The PDK used here is ASAP7 with modified .lib files: the timing, capacitance and power values were changed, while the .lef, .gds and wire RC files are unchanged. All results below are for the modified .lib, and differ from what the original PDK gives.

`src/rtl/spi_flash_pkg.sv`:
```
// Shared types and constants for the two-requester SPI flash scheduler.
package spi_flash_pkg;

  typedef enum logic [2:0] {
    ST_IDLE,
    ST_CMD,
    ST_ADDR,
    ST_DATA,
    ST_DONE
  } state_t;

  localparam logic [7:0] CMD_READ_DFLT  = 8'h03;
  localparam logic [7:0] CMD_WRITE_DFLT = 8'h02;
  localparam int         ADDR_BYTES     = 3;
  localparam int         DATA_BYTES     = 4;

  // Byte k of an nbytes-wide word, counting from the most significant byte.
  function automatic logic [7:0] msb_byte(input logic [31:0] w, input int nbytes, input int k);
    logic [31:0] s;
    s = w >> (8 * (nbytes - 1 - k));
    return s[7:0];
  endfunction

endpackage

```
`src/rtl/spi_slot_timer.sv`:
```
// Divides p_clk into DIV-cycle SPI byte slots and produces the per-slot strobes.
module spi_slot_timer #(
  parameter int DIV = 4
) (
  input  logic i_clk,
  input  logic i_rst,
  input  logic i_run,
  output logic o_sclk,
  output logic o_slot_start,
  output logic o_sample,
  output logic o_slot_end
);

  localparam int            CW   = $clog2(DIV);
  localparam logic [CW-1:0] HALF = CW'(DIV / 2);
  localparam logic [CW-1:0] LAST = CW'(DIV - 1);

  logic [CW-1:0] r_cnt;

  always_ff @(posedge i_clk) begin
    if (i_rst || !i_run) begin
      r_cnt <= '0;
    end else if (r_cnt == LAST) begin
      r_cnt <= '0;
    end else begin
      r_cnt <= r_cnt + CW'(1);
    end
  end

  // The counter idles at 0, so the first active cycle is already count 0.
  assign o_sclk       = i_run && (r_cnt >= HALF);
  assign o_slot_start = i_run && (r_cnt == '0);
  assign o_sample     = i_run && (r_cnt == HALF);
  assign o_slot_end   = i_run && (r_cnt == LAST);

endmodule

```
`src/rtl/spi_flash_sched.sv`:
```
// Round-robin scheduler granting two requesters access to a byte-wide SPI flash
// for single 32-bit read or write transactions (CMD, 3 address bytes, 4 data bytes).
module spi_flash_sched
  import spi_flash_pkg::*;
#(
  parameter int         DIV       = 4,
  parameter logic [7:0] CMD_READ  = CMD_READ_DFLT,
  parameter logic [7:0] CMD_WRITE = CMD_WRITE_DFLT
) (
  input  logic        p_clk,
  input  logic        p_reset,
  input  logic        m0_req,
  input  logic        m0_write,
  input  logic [23:0] m0_addr,
  input  logic [31:0] m0_wdata,
  output logic [31:0] m0_rdata,
  output logic        m0_done,
  input  logic        m1_req,
  input  logic        m1_write,
  input  logic [23:0] m1_addr,
  input  logic [31:0] m1_wdata,
  output logic [31:0] m1_rdata,
  output logic        m1_done,
  output logic        busy,
  output logic        s_css,
  output logic        s_clk,
  output logic [7:0]  s_mosi,
  input  logic [7:0]  s_miso
);

  state_t      r_state;
  state_t      w_next;
  logic [1:0]  r_slot;
  logic        r_last;
  logic        r_who;
  logic        r_wr;
  logic [23:0] r_addr;
  logic [31:0] r_wdata;
  logic [31:0] r_shift;
  logic        w_run;
  logic        w_slot_start;
  logic        w_sample;
  logic        w_slot_end;
  logic        w_grant;
  logic        w_win1;
  logic        w_enter_done;

  // m1 wins outright when alone, and on a tie only if m0 was granted last.
  assign w_win1       = m1_req & (~m0_req | ~r_last);
  assign w_grant      = (r_state == ST_IDLE) & (m0_req | m1_req);
  assign w_enter_done = (r_state == ST_DATA) && (w_next == ST_DONE);

  spi_slot_timer #(
    .DIV(DIV)
  ) u_timer (
    .i_clk       (p_clk),
    .i_rst       (p_reset),
    .i_run       (w_run),
    .o_sclk      (s_clk),
    .o_slot_start(w_slot_start),
    .o_sample    (w_sample),
    .o_slot_end  (w_slot_end)
  );

  always_ff @(posedge p_clk) begin
    if (p_reset) begin
      r_state <= ST_IDLE;
    end else begin
      r_state <= w_next;
    end
  end

  always_comb begin
    w_next = r_state;
    case (r_state)
      ST_IDLE: if (w_grant) w_next = ST_CMD;
      ST_CMD:  if (w_slot_end) w_next = ST_ADDR;
      ST_ADDR: if (w_slot_end && r_slot == 2'(ADDR_BYTES - 1)) w_next = ST_DATA;
      ST_DATA: if (w_slot_end && r_slot == 2'(DATA_BYTES - 1)) w_next = ST_DONE;
      ST_DONE: w_next = ST_IDLE;
      default: w_next = ST_IDLE;
    endcase
  end

  always_comb begin
    w_run  = 1'b0;
    busy   = 1'b1;
    s_css  = 1'b1;
    s_mosi = 8'h00;
    case (r_state)
      ST_IDLE: busy = 1'b0;
      ST_CMD: begin
        w_run  = 1'b1;
        s_css  = 1'b0;
        s_mosi = r_wr ? CMD_WRITE : CMD_READ;
      end
      ST_ADDR: begin
        w_run  = 1'b1;
        s_css  = 1'b0;
        s_mosi = msb_byte({8'h00, r_addr}, ADDR_BYTES, int'(r_slot));
      end
      ST_DATA: begin
        w_run  = 1'b1;
        s_css  = 1'b0;
        s_mosi = r_wr ? msb_byte(r_wdata, DATA_BYTES, int'(r_slot)) : 8'h00;
      end
      default: ;
    endcase
  end

  always_ff @(posedge p_clk) begin
    if (p_reset) begin
      r_slot   <= '0;
      r_last   <= 1'b1;
      r_who    <= 1'b0;
      r_wr     <= 1'b0;
      m0_done  <= 1'b0;
      m1_done  <= 1'b0;
      m0_rdata <= '0;
      m1_rdata <= '0;
    end else begin
      m0_done <= w_enter_done & ~r_who;
      m1_done <= w_enter_done & r_who;
      if (w_slot_end) begin
        r_slot <= (w_next != r_state) ? 2'd0 : r_slot + 2'd1;
      end
      if (w_grant) begin
        r_who  <= w_win1;
        r_last <= w_win1;
        r_wr   <= w_win1 ? m1_write : m0_write;
      end
      if (w_enter_done && !r_wr) begin
        if (r_who) m1_rdata <= r_shift;
        else       m0_rdata <= r_shift;
      end
    end
  end

  // Transaction operands are frozen at grant; requester inputs are ignored afterwards.
  always_ff @(posedge p_clk) begin
    if (w_grant) begin
      r_addr  <= w_win1 ? m1_addr : m0_addr;
      r_wdata <= w_win1 ? m1_wdata : m0_wdata;
    end
    if (w_slot_start && r_state == ST_CMD) begin
      r_shift <= '0;
    end else if (w_sample && r_state == ST_DATA) begin
      r_shift <= {r_shift[23:0], s_miso};
    end
  end

endmodule

```
`config.mk`:
```
export PLATFORM = asap7
export DESIGN_NAME = spi_flash_sched
export DESIGN_NICKNAME = d
export VERILOG_FILES = /design/src/rtl/spi_flash_pkg.sv /design/src/rtl/spi_slot_timer.sv /design/src/rtl/spi_flash_sched.sv
export SDC_FILE = /design/constraint.sdc
export NUM_CORES = 1
export LEC_CHECK = 0
export ABC_CLOCK_PERIOD_IN_PS = 520
export BC_NLDM_LIB_FILES = /design/modified/asap7sc7p5t_AO_RVT_FF_nldm_211120.lib /design/modified/asap7sc7p5t_INVBUF_RVT_FF_nldm_220122.lib /design/modified/asap7sc7p5t_OA_RVT_FF_nldm_211120.lib /design/modified/asap7sc7p5t_SIMPLE_RVT_FF_nldm_211120.lib /design/modified/asap7sc7p5t_SEQ_RVT_FF_nldm_220123.lib
export BUFFER_PORTS_ARGS = -buffer_cell BUFx2_ASAP7_75t_R
export CAP_MARGIN = 0
export CORE_MARGIN = 1
export CORE_UTILIZATION = 25
export CORNER = BC
export DETAILED_ROUTE_END_ITERATION = 16
export MAX_ROUTING_LAYER = M5
export PLACE_DENSITY_LB_ADDON = 0.1
export SLEW_MARGIN = 20
export SYNTH_ARGS = -nofsm -noshare
export SYNTH_HDL_FRONTEND = slang
export SYNTH_SLANG_ARGS = --single-unit
```
`constraint.sdc`:
```
# times in ps, capacitances in fF
create_clock -name p_clk -period 520 [get_ports p_clk]
set_clock_uncertainty 15 [all_clocks]
set_input_delay 78 -clock p_clk [delete_from_list [all_inputs] [get_ports p_clk]]
set_output_delay 78 -clock p_clk [all_outputs]
set_load 2 [all_outputs]
```
`asap7_excerpts/config.mk`:
```
# From asap7/config.mk (excerpt)
# The design's config.mk overrides what is set with ?=.
export DONT_USE_CELLS          = *x1p*_ASAP7* *xp*_ASAP7*
export DONT_USE_CELLS          += SDF* ICG*
export IO_PLACER_H             ?= M4
export IO_PLACER_V             ?= M5
export PLACE_DENSITY ?= 0.60
export MIN_ROUTING_LAYER       ?= M2
export MIN_CLK_ROUTING_LAYER   ?= M4
export MAX_ROUTING_LAYER       ?= M7
```
`asap7_excerpts/tech.lef`:
```
# From asap7/lef/asap7_tech_1x_201209.lef (excerpt)
LAYER M2
  TYPE ROUTING ;
  DIRECTION HORIZONTAL ;
  WIDTH 0.018 ;
  PITCH 0.045 0.036 ;
END M2
LAYER M3
  TYPE ROUTING ;
  DIRECTION VERTICAL ;
  PITCH 0.036 ;
  WIDTH 0.018 ;
END M3
LAYER M4
  TYPE ROUTING ;
  DIRECTION HORIZONTAL ;
  PITCH 0.048 ;
  WIDTH 0.024 ;
END M4
LAYER M5
  TYPE ROUTING ;
  DIRECTION VERTICAL ;
  PITCH 0.048 ;
  WIDTH 0.024 ;
END M5
LAYER M6
  TYPE ROUTING ;
  DIRECTION HORIZONTAL ;
  PITCH 0.064 ;
  WIDTH 0.032 ;
END M6
LAYER M7
  TYPE ROUTING ;
  DIRECTION VERTICAL ;
  PITCH 0.064 ;
  WIDTH 0.032 ;
  TYPE ROUTING ;
  DIRECTION VERTICAL ;
END M7
# From asap7/lef/asap7sc7p5t_28_R_1x_220121a.lef (excerpt)
SITE asap7sc7p5t
  CLASS CORE ;
  SIZE 0.054 BY 0.270 ;
END asap7sc7p5t
```
`asap7_excerpts/setRC.tcl`:
```
# From asap7/setRC.tcl (excerpt)
# Resistance in kohm and capacitance in fF, per um of wire. Final timing uses extracted values instead.
set_layer_rc -layer M2 -resistance 4.62311E-02 -capacitance 1.84542E-01
set_layer_rc -layer M3 -resistance 3.63251E-02 -capacitance 1.53955E-01
set_layer_rc -layer M4 -resistance 2.03083E-02 -capacitance 1.89434E-01
set_layer_rc -layer M5 -resistance 1.93005E-02 -capacitance 1.71593E-01
set_layer_rc -layer M6 -resistance 1.18619E-02 -capacitance 1.76146E-01
set_layer_rc -layer M7 -resistance 1.25311E-02 -capacitance 1.47030E-01
set_wire_rc -signal -resistance 3.23151E-02 -capacitance 1.73323E-01
set_wire_rc -clock -resistance 5.13971E-02 -capacitance 1.44549E-01
```
`asap7_excerpts/modified/cells.lib`:
```
/* Modified .lib (not the original ASAP7 values) */
/* An excerpt, not the whole library; the values are the modified ones that the flow read. Cells:
   for some kinds of gate, the type with the most total area after synthesis of the first run. Some
   cells of the worst setup path after synthesis of the first run are included. Delay tables are
   given for some arcs of that path, cut to the rows and columns near its slews and loads. Of an
   arc's conditions, only those that set its delay on the path are kept. The other tables are
   samples, cut to their first index points. All files have the units and conditions of the first.
   Other cells, attributes and tables are omitted. */
/* /design/modified/asap7sc7p5t_AO_RVT_FF_nldm_211120.lib (modified) */
library (asap7sc7p5t_AO_RVT_FF_nldm_211120) {
  delay_model : table_lookup;
  capacitive_load_unit (1,ff);
  leakage_power_unit : "1pW";
  time_unit : "1ps";
  voltage_unit : "1V";
  input_threshold_pct_fall : 50;
  input_threshold_pct_rise : 50;
  nom_voltage : 0.77;
  output_threshold_pct_fall : 50;
  output_threshold_pct_rise : 50;
  slew_lower_threshold_pct_fall : 10;
  slew_lower_threshold_pct_rise : 10;
  slew_upper_threshold_pct_fall : 90;
  slew_upper_threshold_pct_rise : 90;
  lu_table_template (delay_template_7x7_x1) {
    variable_1 : input_net_transition;
    variable_2 : total_output_net_capacitance;
  }
  cell (AO222x2_ASAP7_75t_R) {
    area : 0.17496;
    pin (Y) {
      direction : output;
      function : "(A1 * A2) + (B1 * B2) + (C1 * C2)";
      max_capacitance : 92.16;
      timing () {
        related_pin : "B1";
        timing_sense : positive_unate;
        timing_type : combinational;
        when : "(A1 * !A2 * B2 * C1 * !C2)";
        cell_fall (delay_template_7x7_x1) {
          index_1 ("5, 10");
          index_2 ("1.44, 2.88");
          values ( \
            "25.4081, 28.0572", \
            "26.3155, 28.984" \
          );
        }
      }
    }
    pin (A1) {
      direction : input;
      capacitance : 0.856813;
    }
    pin (A2) {
      direction : input;
      capacitance : 0.809025;
    }
    pin (B1) {
      direction : input;
      capacitance : 0.851442;
    }
    pin (B2) {
      direction : input;
      capacitance : 0.786465;
    }
    pin (C1) {
      direction : input;
      capacitance : 0.913308;
    }
    pin (C2) {
      direction : input;
      capacitance : 0.853094;
    }
  }
  cell (AOI21x1_ASAP7_75t_R) {
    area : 0.11664;
    leakage_power () {
      value : 128.46;
    }
    pin (Y) {
      direction : output;
      function : "(!A1 * !B) + (!A2 * !B)";
      max_capacitance : 23.04;
    }
    pin (A1) {
      direction : input;
      capacitance : 1.73571;
    }
    pin (A2) {
      direction : input;
      capacitance : 1.52568;
    }
    pin (B) {
      direction : input;
      capacitance : 1.73827;
    }
  }
}
/* /design/modified/asap7sc7p5t_INVBUF_RVT_FF_nldm_220122.lib (modified) */
library (asap7sc7p5t_INVBUF_RVT_FF_nldm_211120) {
  lu_table_template (delay_template_7x7_x1) {
    variable_1 : input_net_transition;
    variable_2 : total_output_net_capacitance;
  }
  cell (BUFx2_ASAP7_75t_R) {
    area : 0.0729;
    leakage_power () {
      value : 149.603;
    }
    pin (Y) {
      direction : output;
      function : "A";
      max_capacitance : 92.16;
    }
    pin (A) {
      direction : input;
      capacitance : 0.848252;
    }
  }
  cell (BUFx6f_ASAP7_75t_R) {
    area : 0.1458;
    pin (Y) {
      direction : output;
      function : "A";
      max_capacitance : 184.32;
      timing () {
        related_pin : "A";
        timing_sense : positive_unate;
        timing_type : combinational;
        cell_rise (delay_template_7x7_x1) {
          index_1 ("20, 40, 80");
          index_2 ("5.76, 11.52");
          values ( \
            "12.9201, 15.1428", \
            "15.5961, 17.8745", \
            "19.0986, 21.4531" \
          );
        }
      }
    }
    pin (A) {
      direction : input;
      capacitance : 1.95975;
    }
  }
  cell (INVx1_ASAP7_75t_R) {
    area : 0.04374;
    leakage_power () {
      value : 61.9708;
    }
    pin (Y) {
      direction : output;
      function : "!A";
      max_capacitance : 46.08;
      timing () {
        related_pin : "A";
        timing_sense : negative_unate;
        timing_type : combinational;
        cell_rise (delay_template_7x7_x1) {
          index_1 ("5, 10");
          index_2 ("0.72, 1.44, 2.88");
          values ( \
            "3.1918, 4.40543, 6.78193", \
            "4.1001, 5.43889, 7.80468" \
          );
        }
      }
    }
    pin (A) {
      direction : input;
      capacitance : 0.758925;
    }
  }
}
/* /design/modified/asap7sc7p5t_OA_RVT_FF_nldm_211120.lib (modified) */
library (asap7sc7p5t_OA_RVT_FF_nldm_211120) {
  lu_table_template (delay_template_7x7_x1) {
    variable_1 : input_net_transition;
    variable_2 : total_output_net_capacitance;
  }
  power_lut_template (power_template_7x7_x1) {
    variable_1 : input_transition_time;
    variable_2 : total_output_net_capacitance;
  }
  cell (OA211x2_ASAP7_75t_R) {
    area : 0.11664;
    leakage_power () {
      value : 112.067;
    }
    pin (Y) {
      direction : output;
      function : "(A1 * B * C) + (A2 * B * C)";
      max_capacitance : 92.16;
      timing () {
        related_pin : "B";
        timing_sense : positive_unate;
        timing_type : combinational;
        when : "(A1 * A2 * C)";
        cell_fall (delay_template_7x7_x1) {
          index_1 ("5, 10");
          index_2 ("1.44, 2.88");
          values ( \
            "18.411, 20.4839", \
            "19.5512, 21.6217" \
          );
        }
      }
      internal_power () {
        related_pin : "C";
        when : "(!A1 * A2 * B)";
        rise_power (power_template_7x7_x1) {
          index_1 ("5, 10");
          index_2 ("1.44, 2.88");
          values ( \
            "0.331363, 0.340026", \
            "0.32829, 0.33666" \
          );
        }
      }
    }
    pin (A1) {
      direction : input;
      capacitance : 0.551989;
    }
    pin (A2) {
      direction : input;
      capacitance : 0.581827;
    }
    pin (B) {
      direction : input;
      capacitance : 0.445757;
    }
    pin (C) {
      direction : input;
      capacitance : 0.456206;
    }
  }
}
/* /design/modified/asap7sc7p5t_SIMPLE_RVT_FF_nldm_211120.lib (modified) */
library (asap7sc7p5t_SIMPLE_RVT_FF_nldm_250407) {
  lu_table_template (delay_template_7x7) {
    variable_1 : input_net_transition;
    variable_2 : total_output_net_capacitance;
  }
  power_lut_template (power_template_7x7) {
    variable_1 : input_transition_time;
    variable_2 : total_output_net_capacitance;
  }
  cell (AND2x2_ASAP7_75t_R) {
    area : 0.08748;
    cell_leakage_power : 114.237;
    leakage_power () {
      value : 114.237;
    }
    pin (Y) {
      direction : output;
      function : "(A * B)";
      max_capacitance : 92.16;
      timing () {
        related_pin : "A";
        timing_sense : positive_unate;
        timing_type : combinational;
        cell_rise (delay_template_7x7) {
          index_1 ("5, 10");
          index_2 ("1.44, 2.88");
          values ( \
            "11.288, 13.2209", \
            "12.0415, 13.9725" \
          );
        }
      }
    }
    pin (A) {
      direction : input;
      capacitance : 0.576838;
    }
    pin (B) {
      direction : input;
      capacitance : 0.588551;
    }
  }
  cell (NAND2x1_ASAP7_75t_R) {
    area : 0.08748;
    cell_leakage_power : 71.5623;
    leakage_power () {
      value : 71.5623;
    }
    pin (Y) {
      direction : output;
      function : "(!A) + (!B)";
      max_capacitance : 46.08;
      timing () {
        related_pin : "B";
        timing_sense : negative_unate;
        timing_type : combinational;
        cell_fall (delay_template_7x7) {
          index_1 ("20, 40");
          index_2 ("0.72, 1.44, 2.88");
          values ( \
            "5.49432, 7.26983, 10.0914", \
            "6.58011, 8.96287, 12.6951" \
          );
        }
      }
      internal_power () {
        related_pin : "B";
        rise_power (power_template_7x7) {
          index_1 ("5, 10");
          index_2 ("0.72, 1.44, 2.88");
          values ( \
            "0.344459, 0.376605, 0.406018", \
            "0.314167, 0.342057, 0.374497" \
          );
        }
      }
    }
    pin (A) {
      direction : input;
      capacitance : 1.45662;
    }
    pin (B) {
      direction : input;
      capacitance : 1.45874;
    }
  }
  cell (NOR2x1_ASAP7_75t_R) {
    area : 0.08748;
    cell_leakage_power : 45.8729;
    leakage_power () {
      value : 45.8729;
    }
    pin (Y) {
      direction : output;
      function : "(!A * !B)";
      max_capacitance : 46.08;
      timing () {
        related_pin : "A";
        timing_sense : negative_unate;
        timing_type : combinational;
        cell_rise (delay_template_7x7) {
          index_1 ("5, 10, 20");
          index_2 ("0.72, 1.44");
          values ( \
            "3.98137, 5.08985", \
            "4.69651, 5.84037", \
            "5.61784, 6.98163" \
          );
        }
      }
    }
    pin (A) {
      direction : input;
      capacitance : 1.5579;
    }
    pin (B) {
      direction : input;
      capacitance : 1.57899;
    }
  }
  cell (OR3x1_ASAP7_75t_R) {
    area : 0.08748;
    cell_leakage_power : 96.8329;
    leakage_power () {
      value : 96.8329;
    }
    pin (Y) {
      direction : output;
      function : "(A) + (B) + (C)";
      max_capacitance : 46.08;
      timing () {
        related_pin : "A";
        timing_sense : positive_unate;
        timing_type : combinational;
        cell_rise (delay_template_7x7) {
          index_1 ("5, 10, 20");
          index_2 ("0.72, 1.44");
          values ( \
            "6.69031, 8.08429", \
            "7.63277, 9.02852", \
            "8.92011, 10.336" \
          );
        }
      }
    }
    pin (A) {
      direction : input;
      capacitance : 0.993616;
    }
    pin (B) {
      direction : input;
      capacitance : 0.932044;
    }
    pin (C) {
      direction : input;
      capacitance : 0.982327;
    }
  }
  cell (XNOR2x2_ASAP7_75t_R) {
    area : 0.16038;
    cell_leakage_power : 214.567;
    leakage_power () {
      value : 214.567;
    }
    pin (Y) {
      direction : output;
      function : "(A * B) + (!A * !B)";
      max_capacitance : 92.16;
      timing () {
        related_pin : "A";
        timing_sense : non_unate;
        timing_type : combinational;
        cell_rise (delay_template_7x7) {
          index_1 ("5, 10, 20");
          index_2 ("1.44, 2.88, 5.76");
          values ( \
            "16.3809, 18.1721, 21.3881", \
            "17.2937, 19.0892, 22.3019", \
            "18.8912, 20.6844, 23.9054" \
          );
        }
      }
    }
    pin (A) {
      direction : input;
      capacitance : 1.4502;
    }
    pin (B) {
      direction : input;
      capacitance : 1.35922;
    }
  }
}
/* /design/modified/asap7sc7p5t_SEQ_RVT_FF_nldm_220123.lib (modified) */
library (asap7sc7p5t_SEQ_RVT_FF_nldm_220123) {
  lu_table_template (delay_template_7x7) {
    variable_1 : input_net_transition;
    variable_2 : total_output_net_capacitance;
  }
  power_lut_template (passive_power_template_7x1) {
    variable_1 : input_transition_time;
  }
  cell (DFFHQNx1_ASAP7_75t_R) {
    area : 0.2916;
    leakage_power () {
      value : 209.47;
    }
    pin (QN) {
      direction : output;
      function : "IQN";
      max_capacitance : 46.08;
      timing () {
        related_pin : "CLK";
        timing_sense : non_unate;
        timing_type : rising_edge;
        cell_rise (delay_template_7x7) {
          index_1 ("5, 10");
          index_2 ("1.44, 2.88, 5.76");
          values ( \
            "37.0862, 42.5329, 51.6495", \
            "38.6193, 44.0722, 53.2093" \
          );
        }
      }
    }
    pin (CLK) {
      direction : input;
      capacitance : 0.798675;
      internal_power () {
        when : "(!D * !QN)";
        fall_power (passive_power_template_7x1) {
          index_1 ("5, 10");
          values ( \
            "1.2117, 1.20192" \
          );
        }
      }
    }
    pin (D) {
      direction : input;
      capacitance : 0.950665;
    }
    ff (IQN,IQNN) {
      clocked_on : "CLK";
      next_state : "!D";
    }
  }
}
```
The following results are with the modified .lib, not the original.
-- Word-level counts from Yosys, hierarchy flattened
Index checks and enable logic that the tools add are counted.
- register bits after elaboration: 164
- memories: 0
- output and inout port bits: 77
- latch bits: 0
- bits in read-only memories: 0
- input port bits: 126
- bits in writable memories: 0
- $mul: 0
- multiplexer cells: 15
- shift operators: 2
- reduce and logical (&&, ||, !) cells: 19
- add/sub/neg operators: 4
- equal/unequal tests: 9
- bitwise operators: 9
- order comparisons: 1
- divide/modulo/power cells: 0
- operator list (cell ; number):
    $mux W32 ; 1
    $shr A24 B32 Y8 ; 1
    $shr A32 B32 Y8 ; 1
    $mux W24 ; 1
    $pmux W8 S3 ; 1
    $mux W3 ; 4
    $pmux W3 S4 ; 1
    $logic_and A1 B1 Y1 ; 10
    $eq A2 B2 Y1 const B ; 4
    $mux W8 ; 1
    $eq A3 B2 Y1 const B ; 2
    $sub A2 B2 Y3 const A ; 2
    $mux W1 ; 5
    $add A2 B1 Y2 const B ; 2
    $and A1 B1 Y1 ; 4
    $reduce_and A2 Y1 ; 2
    $eq A3 B1 Y1 const B ; 1
    $eq A3 B3 Y1 const B ; 1
    $logic_not A3 Y1 ; 1
    $ne A3 B3 Y1 ; 1
    $not A1 Y1 ; 3
    $reduce_or A3 Y1 ; 1
    $ge A2 B2 Y1 const B ; 1
    $logic_not A1 Y1 ; 2
    5 further kinds ; 6

-- Depth between registers and ports, before layout
Gate-level depths: netlist of the first run.
- depth in word-level cells: 11
- mapped depth: 8
- mapped depth without buffers: 5

-- Cells and area by module
Synthesis of the first run repeated with hierarchy kept, for this count alone.
- cell total of the unflattened synthesis: 912
- area, all modules: 113.068 um2
- by module, submodules not included (module ; cells each ; area each (um2) ; instances ; seq. area each (um2)):
    spi_flash_sched ; 900 ; 111.639 ; 1 ; 47.239
    spi_slot_timer ; 12 ; 1.429 ; 1 ; 0.583

-- Worst setup path after synthesis of the first run
No wires, ideal clock.
- path type: reg2out
- from: register r_slot[1]
- to: output port s_mosi[0]
- data arrival time: 138.5 ps
- setup slack: 288.5 ps
- required time: 427.0 ps
- stages on the path, launching flop included: 7
- cell sequence: DFFHQNx1 > BUFx6f > BUFx2 > NAND2x1 > OA211x2 > AO21x1 > AO222x2
- cells in the longest elaborated chain, start to end: 4
- elaborated cells between the ends (all ways): 6
- those cells by class: add/sub (2); shift (2); mux (2)
- RTL lines (item ; RTL line ; source):
    start: declaration ; spi_flash_sched.sv:33 ; logic [1:0] r_slot;
    start signal: assignment ; spi_flash_sched.sv:125 ; r_slot <= (w_next != r_state) ? 2'd0 : r_slot + 2'd1;
    $sub A2 B2 Y3 ; spi_flash_pkg.sv:20 ; s = w >> (8 * (nbytes - 1 - k));
    $shr A32 B32 Y8 ; spi_flash_pkg.sv:20 ;
    $mux W8 ; spi_flash_sched.sv:105 ; s_mosi = r_wr ? msb_byte(r_wdata, DATA_BYTES, int'(r_slot)) : 8'h00;
    $pmux W8 S3 (*) ; spi_flash_sched.sv:90 ; case (r_state)
    end: declaration ; spi_flash_sched.sv:27 ; output logic [7:0] s_mosi,
Mark *: on every way between the ends. The rest lies on a longest branch, timed or not.

-- Final worst setup path of the first run
- from: register r_slot[0]
- to: output port s_mosi[0]
The elaborated chain is that of the path after synthesis.

-- Use of the excerpt's cells after synthesis of the first run
- cells by type (library cell ; number ; area (um2)):
    DFFHQNx1 ; 164 ; 47.822
    OA211x2 ; 138 ; 16.096
    NAND2x1 ; 136 ; 11.897
    INVx1 ; 168 ; 7.348
    AND2x2 ; 72 ; 6.299
    OR3x1 ; 42 ; 3.674
    BUFx2 ; 49 ; 3.572
    AOI21x1 ; 24 ; 2.799
    NOR2x1 ; 15 ; 1.312
    BUFx6f ; 3 ; 0.437
    AO222x2 ; 1 ; 0.175
    XNOR2x2 ; 1 ; 0.160
    other types (13) ; 102 ; 11.154
    total ; 915 ; 112.747

-- Slew, load and delay along the worst setup path after synthesis of the first run
No wires, ideal clock.
- path type: reg2out
- launch clock arrival: 0.0 ps
- arcs (library cell ; timing arc ; edge in and out ; input slew (ps) ; load (fF) ; arc delay (ps)):
    DFFHQNx1 ; CLK -> QN ; rise -> rise ; 0.0 ; 1.96 ; 37.5
    BUFx6f ; A -> Y ; rise -> rise ; 20.5 ; 7.39 ; 13.6
    BUFx2 ; A -> Y ; rise -> rise ; 8.4 ; 13.70 ; 23.5
    NAND2x1 ; B -> Y ; rise -> fall ; 32.9 ; 0.44 ; 5.3
    OA211x2 ; B -> Y ; fall -> fall ; 7.2 ; 0.89 ; 18.1
    AO21x1 ; B -> Y ; fall -> fall ; 7.1 ; 0.85 ; 13.6
    AO222x2 ; B1 -> Y ; fall -> fall ; 6.8 ; 2.00 ; 26.8
- data arrival time: 138.5 ps
- required time: 427.0 ps
- setup slack: 288.5 ps

The following results are with the modified .lib, not the original.
==> reports/metrics.csv, run 1 <==
metric,value,unit
status,completed,
fin_nets,1206,
period_minus_slack,352,ps
pin_count,203,
vias_per_cell,6.37,
synth_seq_area_share,0.424,
die_h,23.2,µm
netlist_area,113,µm²
groute.usage.overall,0.0859,
die_area,540,µm²
p_total,1.76,mW
cts_tree,built,
synth-seq-cells,164,
cts_buffers,17,
drtIter0Drc,187,
fin_crit_sh,0.677,
powerDensity,13100,nW/µm²
grt_max_degree,61,
fillers,2116,
cap_violations,0,
grt_pass1_vias,7671,
peakVddDrop,0.00382,V
fmax,2.84,GHz
rows,78,
setup_viol,0,
layout_commonest_cell,BUFx2,
worstPathRequired,427,ps
crit_arrival,259,ps
hold_slack,17.2,ps
dp_cells,1217,
grt-ovfl-total,0,
final_cells,1249,
clkSlewWorstSetupHoldPaths,14,ps
fin_area,134,µm²
grt_pass1_wl,4360,µm
area.growth.synth_to_final,18.6,%
final_cell_mix,"202 x BUFx2, 169 x INVx1, 163 x DFFHQNx1",
cts_resized,0,
cts_buffer_depth,2,
startpoint_type,register,
dr_total_vias,7961,
htreeDepth,4,
final_antenna_net_count,0,
dr_wl_m3,1290,µm
pre_cts_ws,215,ps
dp_hpwl,2190,µm
rsz0062_at_grt,false,
cts.sinks,164,
avgSynthCellArea,0.123,µm²
start_util,0.253,
cts_setup_buffers,0,
wl_m2,1280,µm
ys_warn_count,1,
synthCells,915,
holdBufCountCts,0,
end_kind,output pin,
portBuffers,202,
hold_class,input port to register,
worstSetupPathType,register to output pin,
first_pass_iters,3,
postLayoutCoreUtil,0.300,
drv_slew,0,
core_area,446,µm²
hold_violations,0,
tightestPinTransition,176,ps
wirelength,2910,µm
synth.distinct_cells,25,
cp_max_fo,20,
leakagePower,117,nW
gp_routability_congestion,0.583,
worst_slack,168,ps
cts_root_buf,BUFx4,
drive_gt1_frac,0.452,
antenna_cells,0,
clkLatencyLatePin,58,ps
route.m4.wl,231,µm
die_w,23.2,µm
remaining_drc_errors,0,
mappedNetlistNets,1041,
max_slew_margin,0.451,
wl_per_cell,2.33,µm
place_area,127,µm²
tns,0,ps
## worst max-delay path: stages, from the launching register on
cell and delay [ps]:
DFFHQNx1 86, INVx1 31, AND2x2 27, AO21x1 16, AO222x2 27, BUFx2 13
## registers in the layout, summed over array words and instances, names as in the netlist
register	cells
r_addr	24
m1_done	1
r_wdata	32
m0_rdata	32
r_wr	1
r_slot	2
m0_done	1
r_who	1
r_shift	32
r_last	1
u_timer.r_cnt	2
r_state	3
m1_rdata	32
## synth_stat cells, drive strengths merged
library cell | instances | area, µm²
AO32 | 7 | 0.816
AO222 | 1 | 0.175
OR4 | 2 | 0.204
INV | 168 | 7.35
AO21 | 25 | 2.19
BUF | 64 | 6.11
AND4 | 4 | 0.408
OAI21 | 2 | 0.233
OR5 | 2 | 0.233
NAND2 | 136 | 11.9
DFFHQN | 164 | 47.8
AOI211 | 1 | 0.175
OA21 | 39 | 3.98
AO221 | 2 | 0.292
OR3 | 42 | 3.67
OR2 | 1 | 0.0875
AND2 | 72 | 6.30
AOI21 | 24 | 2.80
NOR2 | 15 | 1.31
OA211 | 138 | 16.1
XNOR2 | 1 | 0.160
AND3 | 5 | 0.437
## power breakdown
group / internal, mW / switching [mW]
clock: 0.350 / 0.294
combinational: 0.126 / 0.0918
sequential: 0.867 / 0.0259
## layout make-up
type / count / area (µm²) / share of cell area
Sequential cell: 164 / 47.8 / 0.358
Clock buffer: 21 / 4.48 / 0.0335
Multi-Input combinational cell: 519 / 51.5 / 0.385
Inverter: 168 / 7.35 / 0.0550
Timing Repair Buffer: 210 / 15.6 / 0.117
Clock inverter: 11 / 2.39 / 0.0179
Tap cell: 156 / 4.55 / 0.0340
## final timing paths
check | start | endpoint | slack, ps | depth (start not counted)
setup / recovery | r_slot[0] | s_mosi[0] | 168 | 5
hold / removal | s_miso[7] | r_shift[7] | 17 | 2
setup reg to reg | r_slot[0] | m0_rdata[27] | 198 | 6
hold reg to reg | r_wdata[12] | r_wdata[12] | 24 | 1
## layer usage
metal / vias up / part of all wire / global-route usage
M4: 112 / 0.079 / 0.0297
M6: 0 / 0 / -
M1: 3318 / - / -
M7: - / 0 / -
M2: 4137 / 0.44 / 0.151
M5: 0 / 0.037 / 0.0201
M3: 394 / 0.44 / 0.124
## cell families (layout without fill, tap and decap cells)
logic type	count (synthesis)	after routing	synth area share
buf+inv	232	410	0.119
compound gates	239	239	0.237
xor+xnor	1	1	0.00142
flops	164	164	0.424
simple gates	279	279	0.218
Note: power is estimated with default switching activity, not from simulation.
==> run 2: changes to the inputs <==
- ABC_CLOCK_PERIOD_IN_PS: 520 -> 295
- clock period: 520 -> 295 ps (I/O delays scaled with it)
The following results are with the modified .lib, not the original.
==> run 2 against run 1 <==
  * Die area did not move
  * Sequential power rose by 77%
  * Sequential share of layout area down 3.4 points
  * Setup slack worse by 160 ps
  * Register-to-register slack got worse by 170 ps
  * Non-clock buffer count is 195 higher
  * Cell count is 16% higher
  * Largest power group unchanged
  * First-iteration DRC count is 14% higher
==> reports/metrics.csv, run 2 (synthesized netlist as in run 1, its figures left out) <==
metric,value,unit,change
fmax,3.51,GHz,
power_frac_clock,0.361,,-0.006
min_from,p_reset,,
startpoint_type,register,,
vias_per_cell,6.18,,-3.1%
cp_max_fo,19,,-5.0%
slowest_delay,43,ps,-42 ps
fin_nets,1401,,+16%
wl_m2,1360,µm,+7.0%
area.growth.synth_to_final,31.1,%,
cts_buffer_depth,2,,unchanged
hold_slack,1.48,ps,-15.8 ps
period_minus_slack,285,ps,
p_total,3.26,mW,+86%
clkLatencyLatePin,59,ps,about the same
worstHoldPathCells,5,,+3
cp_cell_sequence,BUFx3 > INVx1 > AND2x2 > AO21x1 > AO222x2 > BUFx2,,
layout_commonest_cell,BUFx2,,
rr_startpoint,u_timer.r_cnt[1],,
drv_slew,0,,unchanged
wirelength,3030,µm,+4.3%
drtIter0Drc,213,,+14%
tightestPinTransition,181,ps,+5.34 ps
p_int,2.53,mW,+88%
reg2reg_depth,6,,unchanged
die_w,23.2,µm,unchanged
htreeDepth,4,,unchanged
r2r_setup_slack,29,ps,-169 ps
first_pass_iters,4,,+1
hold_class,input port to register,,
rows,78,,unchanged
hold_violations,0,,unchanged
gp_routability_congestion,0.585,,+0.22%
final_antenna_net_count,0,,unchanged
powerDensity,22000,nW/µm²,+68%
place_area,128,µm²,+0.76%
start_util,0.253,,unchanged
grt-ovfl-total,0,,unchanged
final_cell_mix,"386 x BUFx2, 169 x INVx1, 163 x DFFHQNx1",,
reg2reg_to,m1_rdata[4],,
dr_total_vias,8921,,+12%
cts_root_buf,BUFx4,,
drive_gt1_frac,0.535,,+0.0830
fin_crit_sh,0.966,,
cts.sinks,164,,unchanged
dp_hpwl,2230,µm,+1.8%
pin_count,203,,unchanged
switching_power,0.731,mW,+78%
max_slew_margin,0.434,,-0.0167
route.m4.wl,192,µm,-17%
rsz0062_at_grt,false,,
die_h,23.2,µm,unchanged
status,completed,,
remaining_drc_errors,0,,unchanged
setup_viol,0,,unchanged
end_kind,output pin,,
cap_violations,0,,unchanged
dr_wl_m3,1380,µm,+6.6%
tns,0,ps,unchanged
die_area,540,µm²,unchanged
fin_area,148,µm²,+11%
leakagePower,135,nW,+15%
worstSetupPathType,register to output pin,,
peakVddDrop,0.00739,V,+93%
groute.usage.overall,0.0904,,+0.00446
whs_endpoint,u_timer.r_cnt[1],,
grt_pass1_wl,4660,µm,+6.9%
startpoint,r_slot[0],,
core_area,446,µm²,unchanged
crit_arrival,226,ps,-33 ps
grt_pass1_vias,8774,,+14%
sw_frac_of_total,0.224,,-0.0101
combPwrFrac,0.156,,+0.032
worstPathRequired,236,ps,-191 ps
grt_max_degree,65,,+6.6%
cts_buffers,17,,unchanged
pwr-share-seq,0.484,,-0.025
portBuffers,202,,unchanged
slowest_stage,DFFHQNx1,,
clkSlewWorstSetupHoldPaths,17,ps,+4 ps
cts_tree,built,,
cts_resized,0,,unchanged
wl_per_cell,2.10,µm,-9.8%
antenna_cells,0,,unchanged
postLayoutCoreUtil,0.332,,+0.0317
==> run 2: changes by cell type in the layout (fill, tap and decap cells not counted), moves of 2 or more <==
cell and delta:
BUFx4f +2, INVx4 -2, BUFx2 +184, INVx3 +2, BUFx3 +8, BUFx6f +4
==> run 2: what timing repair did <==
item,4_1_cts,5_1_grt
setup endpoints to repair,0,2
endpoints found under the hold margin,69,3
setup buffers,0,1
hold buffers,181,3
==> run 2: metal layers <==
layer  track usage  vias to the layer above  part of all wire
M7               -                        -                 0
M6               -                        0                 0
M5          0.0191                        0             0.032
M4          0.0259                      111             0.063
M3           0.132                      386              0.45
M2           0.163                     4716              0.45
M1               -                     3708                 -
==> run 2: worst max-delay path by stage <==
stage	slack, ps	to
2_1_floorplan	96	m1_rdata[10]
3_3_place_gp	64	m1_rdata[7]
3_5_place_dp	64	m1_rdata[11]
4_1_cts	1	s_mosi[0]
5_1_grt	3	s_mosi[0]
6_report	10	s_mosi[0]
==> run 2: layout make-up <==
class | count | area (µm²)
Clock inverter | 8 | 1.37
Clock buffer | 24 | 5.15
Inverter | 168 | 7.35
Sequential cell | 164 | 47.8
Multi-Input combinational cell | 519 | 51.5
Tap cell | 156 | 4.55
Timing Repair Buffer | 405 | 30.1
Fill cell | 2281 | 298
==> run 2: worst max-delay path: cells and delay by family, from the launching register on <==
kind | cells | cell delay, ps
DFF | 1 | 43
AOI/OAI and AO/OA | 2 | 41
buffers and inverters | 3 | 53
and+or+nand+nor | 1 | 25
==> run 2: through the flow <==
step / instances / setup WS [ps]
3_5_place_dp: 1227 / 63.6
5_1_grt: 1444 / 2.54
2_1_floorplan: 915 / 95.6
6_report: 1444 / 9.90
3_3_place_gp: 1227 / 63.7
4_1_cts: 1440 / 1.18
==> run 2: power groups by stage <==
stage | Clock (mW) | Combinational, mW | Sequential (mW)
global placement | 0 | 0.395 | 1.62
finish | 1.17 | 0.507 | 1.58
CTS | 1.19 | 0.509 | 1.58
detailed placement | 0 | 0.396 | 1.62
global route | 1.22 | 0.530 | 1.58
floorplan | 0 | 0.313 | 1.61
==> run 3: changes to the inputs <==
--- a/config.mk
+++ b/config.mk
@@ -11,2 +11,4 @@
 export CAP_MARGIN = 0
+export CELL_PAD_IN_SITES_DETAIL_PLACEMENT = 1
+export CELL_PAD_IN_SITES_GLOBAL_PLACEMENT = 1
 export CORE_MARGIN = 1
--- a/constraint.sdc
+++ b/constraint.sdc
@@ -5,2 +5,2 @@
 set_output_delay 44.25 -clock p_clk [all_outputs]
-set_load 2 [all_outputs]
+set_load 5 [all_outputs]
The following results are with the modified .lib, not the original.
==> run 3 against run 2 <==
  * The flow now finishes with violations (negative setup slack)
  * Count of clock-buffer cells in the layout shrank 7
  * Fmax is 6.9% lower
  * Non-clock buffer count decreased by 3
  * Design area barely moved
  * Setup slack worse by 21 ps
  * Sequential power is essentially flat
  * Via count down 0.45%
  * Sequential cell count did not move
  * Critical endpoint unchanged
  * Largest power group unchanged
  * Highest routed layer unchanged
==> reports/metrics.csv, run 3 (synthesized netlist as in run 1, its figures left out) <==
metric,value,unit,change
rows,78,,unchanged
htreeDepth,4,,unchanged
cap_violations,0,,unchanged
fillers,2671,,+17%
rsz0062_at_grt,false,,
remaining_drc_errors,0,,unchanged
worstSetupPathType,register to output pin,,
worst_slack,-11.1,ps,-21.0 ps
peakVddDrop,0.00723,V,-2.2%
drtIter0Drc,144,,-32%
fin_nets,1398,,-0.21%
cp_num_buf_inv,2,,-1
die_w,23.2,µm,unchanged
slowest_delay,48,ps,+5 ps
drv_slew,0,,unchanged
end_kind,output pin,,
fin_area,148,µm²,about the same
wl_per_cell,2.15,µm,+2.3%
cp_cell_sequence,BUFx6f > AND2x4 > AO21x1 > AO222x2 > BUFx2,,
antenna_cells,0,,unchanged
dp_hpwl,2290,µm,+2.8%
cts_tree,built,,
grt-ovfl-total,0,,unchanged
cts_buffer_depth,2,,unchanged
first_pass_iters,4,,unchanged
start_util,0.253,,unchanged
cts_root_buf,BUFx4,,
portBuffers,202,,unchanged
gp_routability_congestion,0.572,,-2.2%
crit_arrival,247,ps,+21 ps
final_cells,1441,,-0.21%
period_minus_slack,306,ps,+21.0 ps
powerDensity,21100,nW/µm²,-4.4%
hold_class,input port to register,,
max_slew_margin,0.430,,-0.00383
grt_pass1_vias,9021,,+2.8%
groute.usage.overall,0.0919,,+0.00153
fmax,3.27,GHz,-6.9%
clkLatencyLatePin,58,ps,about the same
grt_max_degree,65,,unchanged
hold_violations,0,,unchanged
layout_commonest_cell,BUFx2,,
pin_count,203,,unchanged
worstPathRequired,236,ps,about the same
cts_buffers,17,,unchanged
dr_total_vias,8881,,-0.45%
place_area,128,µm²,about the same
leakagePower,133,nW,-0.96%
die_h,23.2,µm,unchanged
drive_gt1_frac,0.535,,about the same
final_antenna_net_count,0,,unchanged
path_delay_family,flip-flops,,
violations,negative setup slack,,
core_area,446,µm²,unchanged
die_area,540,µm²,unchanged
status,finished with violations,,
area.growth.synth_to_final,31.0,%,about the same
vias_per_cell,6.16,,-0.24%
fin_crit_sh,1.04,,+0.0712
startpoint_type,register,,
dp_cells,1225,,-0.16%
slowest_stage,DFFHQNx2,,
cp_max_fo,51,,+32
grt_pass1_wl,4780,µm,+2.5%
tightestPinTransition,182,ps,+1.23 ps
clkSlewWorstSetupHoldPaths,13,ps,-5 ps
cts.sinks,164,,unchanged
setup_viol,8,,+8
wirelength,3090,µm,+2.0%
final_cell_mix,"386 x BUFx2, 168 x INVx1, 163 x DFFHQNx1",,
==> run 3: cell types whose count changed in the layout (fill, tap and decap cells not counted), sizes merged <==
cell | previous run | this run
INV | 173 | 176
CKINVDC | 3 | 7
BUF | 429 | 419
==> run 3: power breakdown <==
part	switching (mW)	internal (mW)	leakage, nW	total, mW
registers	0.0448	1.53	36.3	1.57
logic	0.195	0.311	88.4	0.507
clock network	0.539	0.493	8.52	1.03
==> run 3: layer usage <==
metal | GRT usage | up-vias | routed length (µm)
M1 | - | 3702 | -
M7 | - | - | 0
M3 | 0.138 | 331 | 1430
M5 | 0.0169 | 0 | 88
M2 | 0.161 | 4749 | 1370
M4 | 0.0290 | 99 | 206
M6 | - | 0 | 0
==> run 3: per-stage QoR <==
step | hold slack [ps] | setup TNS [ps] | total power [mW] | setup slack, ps | util
2_1_floorplan | 22.6 | 0 | 1.93 | 92.5 | -
3_3_place_gp | 23.6 | 0 | 2.01 | 66.7 | 0.286
3_5_place_dp | 23.7 | 0 | 2.01 | 69.5 | 0.286
4_1_cts | 0.0480 | 0 | 3.13 | 7.08 | 0.330
5_1_grt | 0.0192 | 0 | 3.18 | 2.38 | 0.331
6_report | 1.79 | -45.8 | 3.11 | -11.1 | 0.331
==> run 3: final timing paths <==
| check | from | to | slack (ps) | cells after the start |
|---|---|---|---|---|
| setup / recovery | r_slot[1] | s_mosi[0] | -11 | 5 |
| hold / removal | p_reset | r_state[2] | 2 | 4 |
| setup reg to reg | u_timer.r_cnt[1] | m1_rdata[1] | 36 | 6 |
| hold reg to reg | r_wdata[3] | r_wdata[3] | 24 | 2 |
==> run 3: worst reg2reg max path, stage by stage, from the launching register on <==
cell and delay (ps):
DFFHQNx1 56, OR4x1 27, OR4x1 29, OR3x1 19
BUFx6f 14, NAND2x1 76, OA211x2 16
==> run 3: layout make-up <==
type	count	area (µm²)	share of cell area
clock buffers	17	3.37	0.0228
clock inverters	15	3.15	0.0213
inverters	168	7.35	0.0498
multi-input cells	519	51.5	0.349
flip-flops and latches	164	47.8	0.324
well taps	156	4.55	0.0308
repair buffers	402	29.9	0.202
==> run 3: repair_timing <==
item	4_1_cts	5_1_grt
gates resized for setup	0	1
endpoints found under the setup margin	0	8
endpoints found under the hold margin	69	5
hold buffers	179	5
setup buffers	0	0
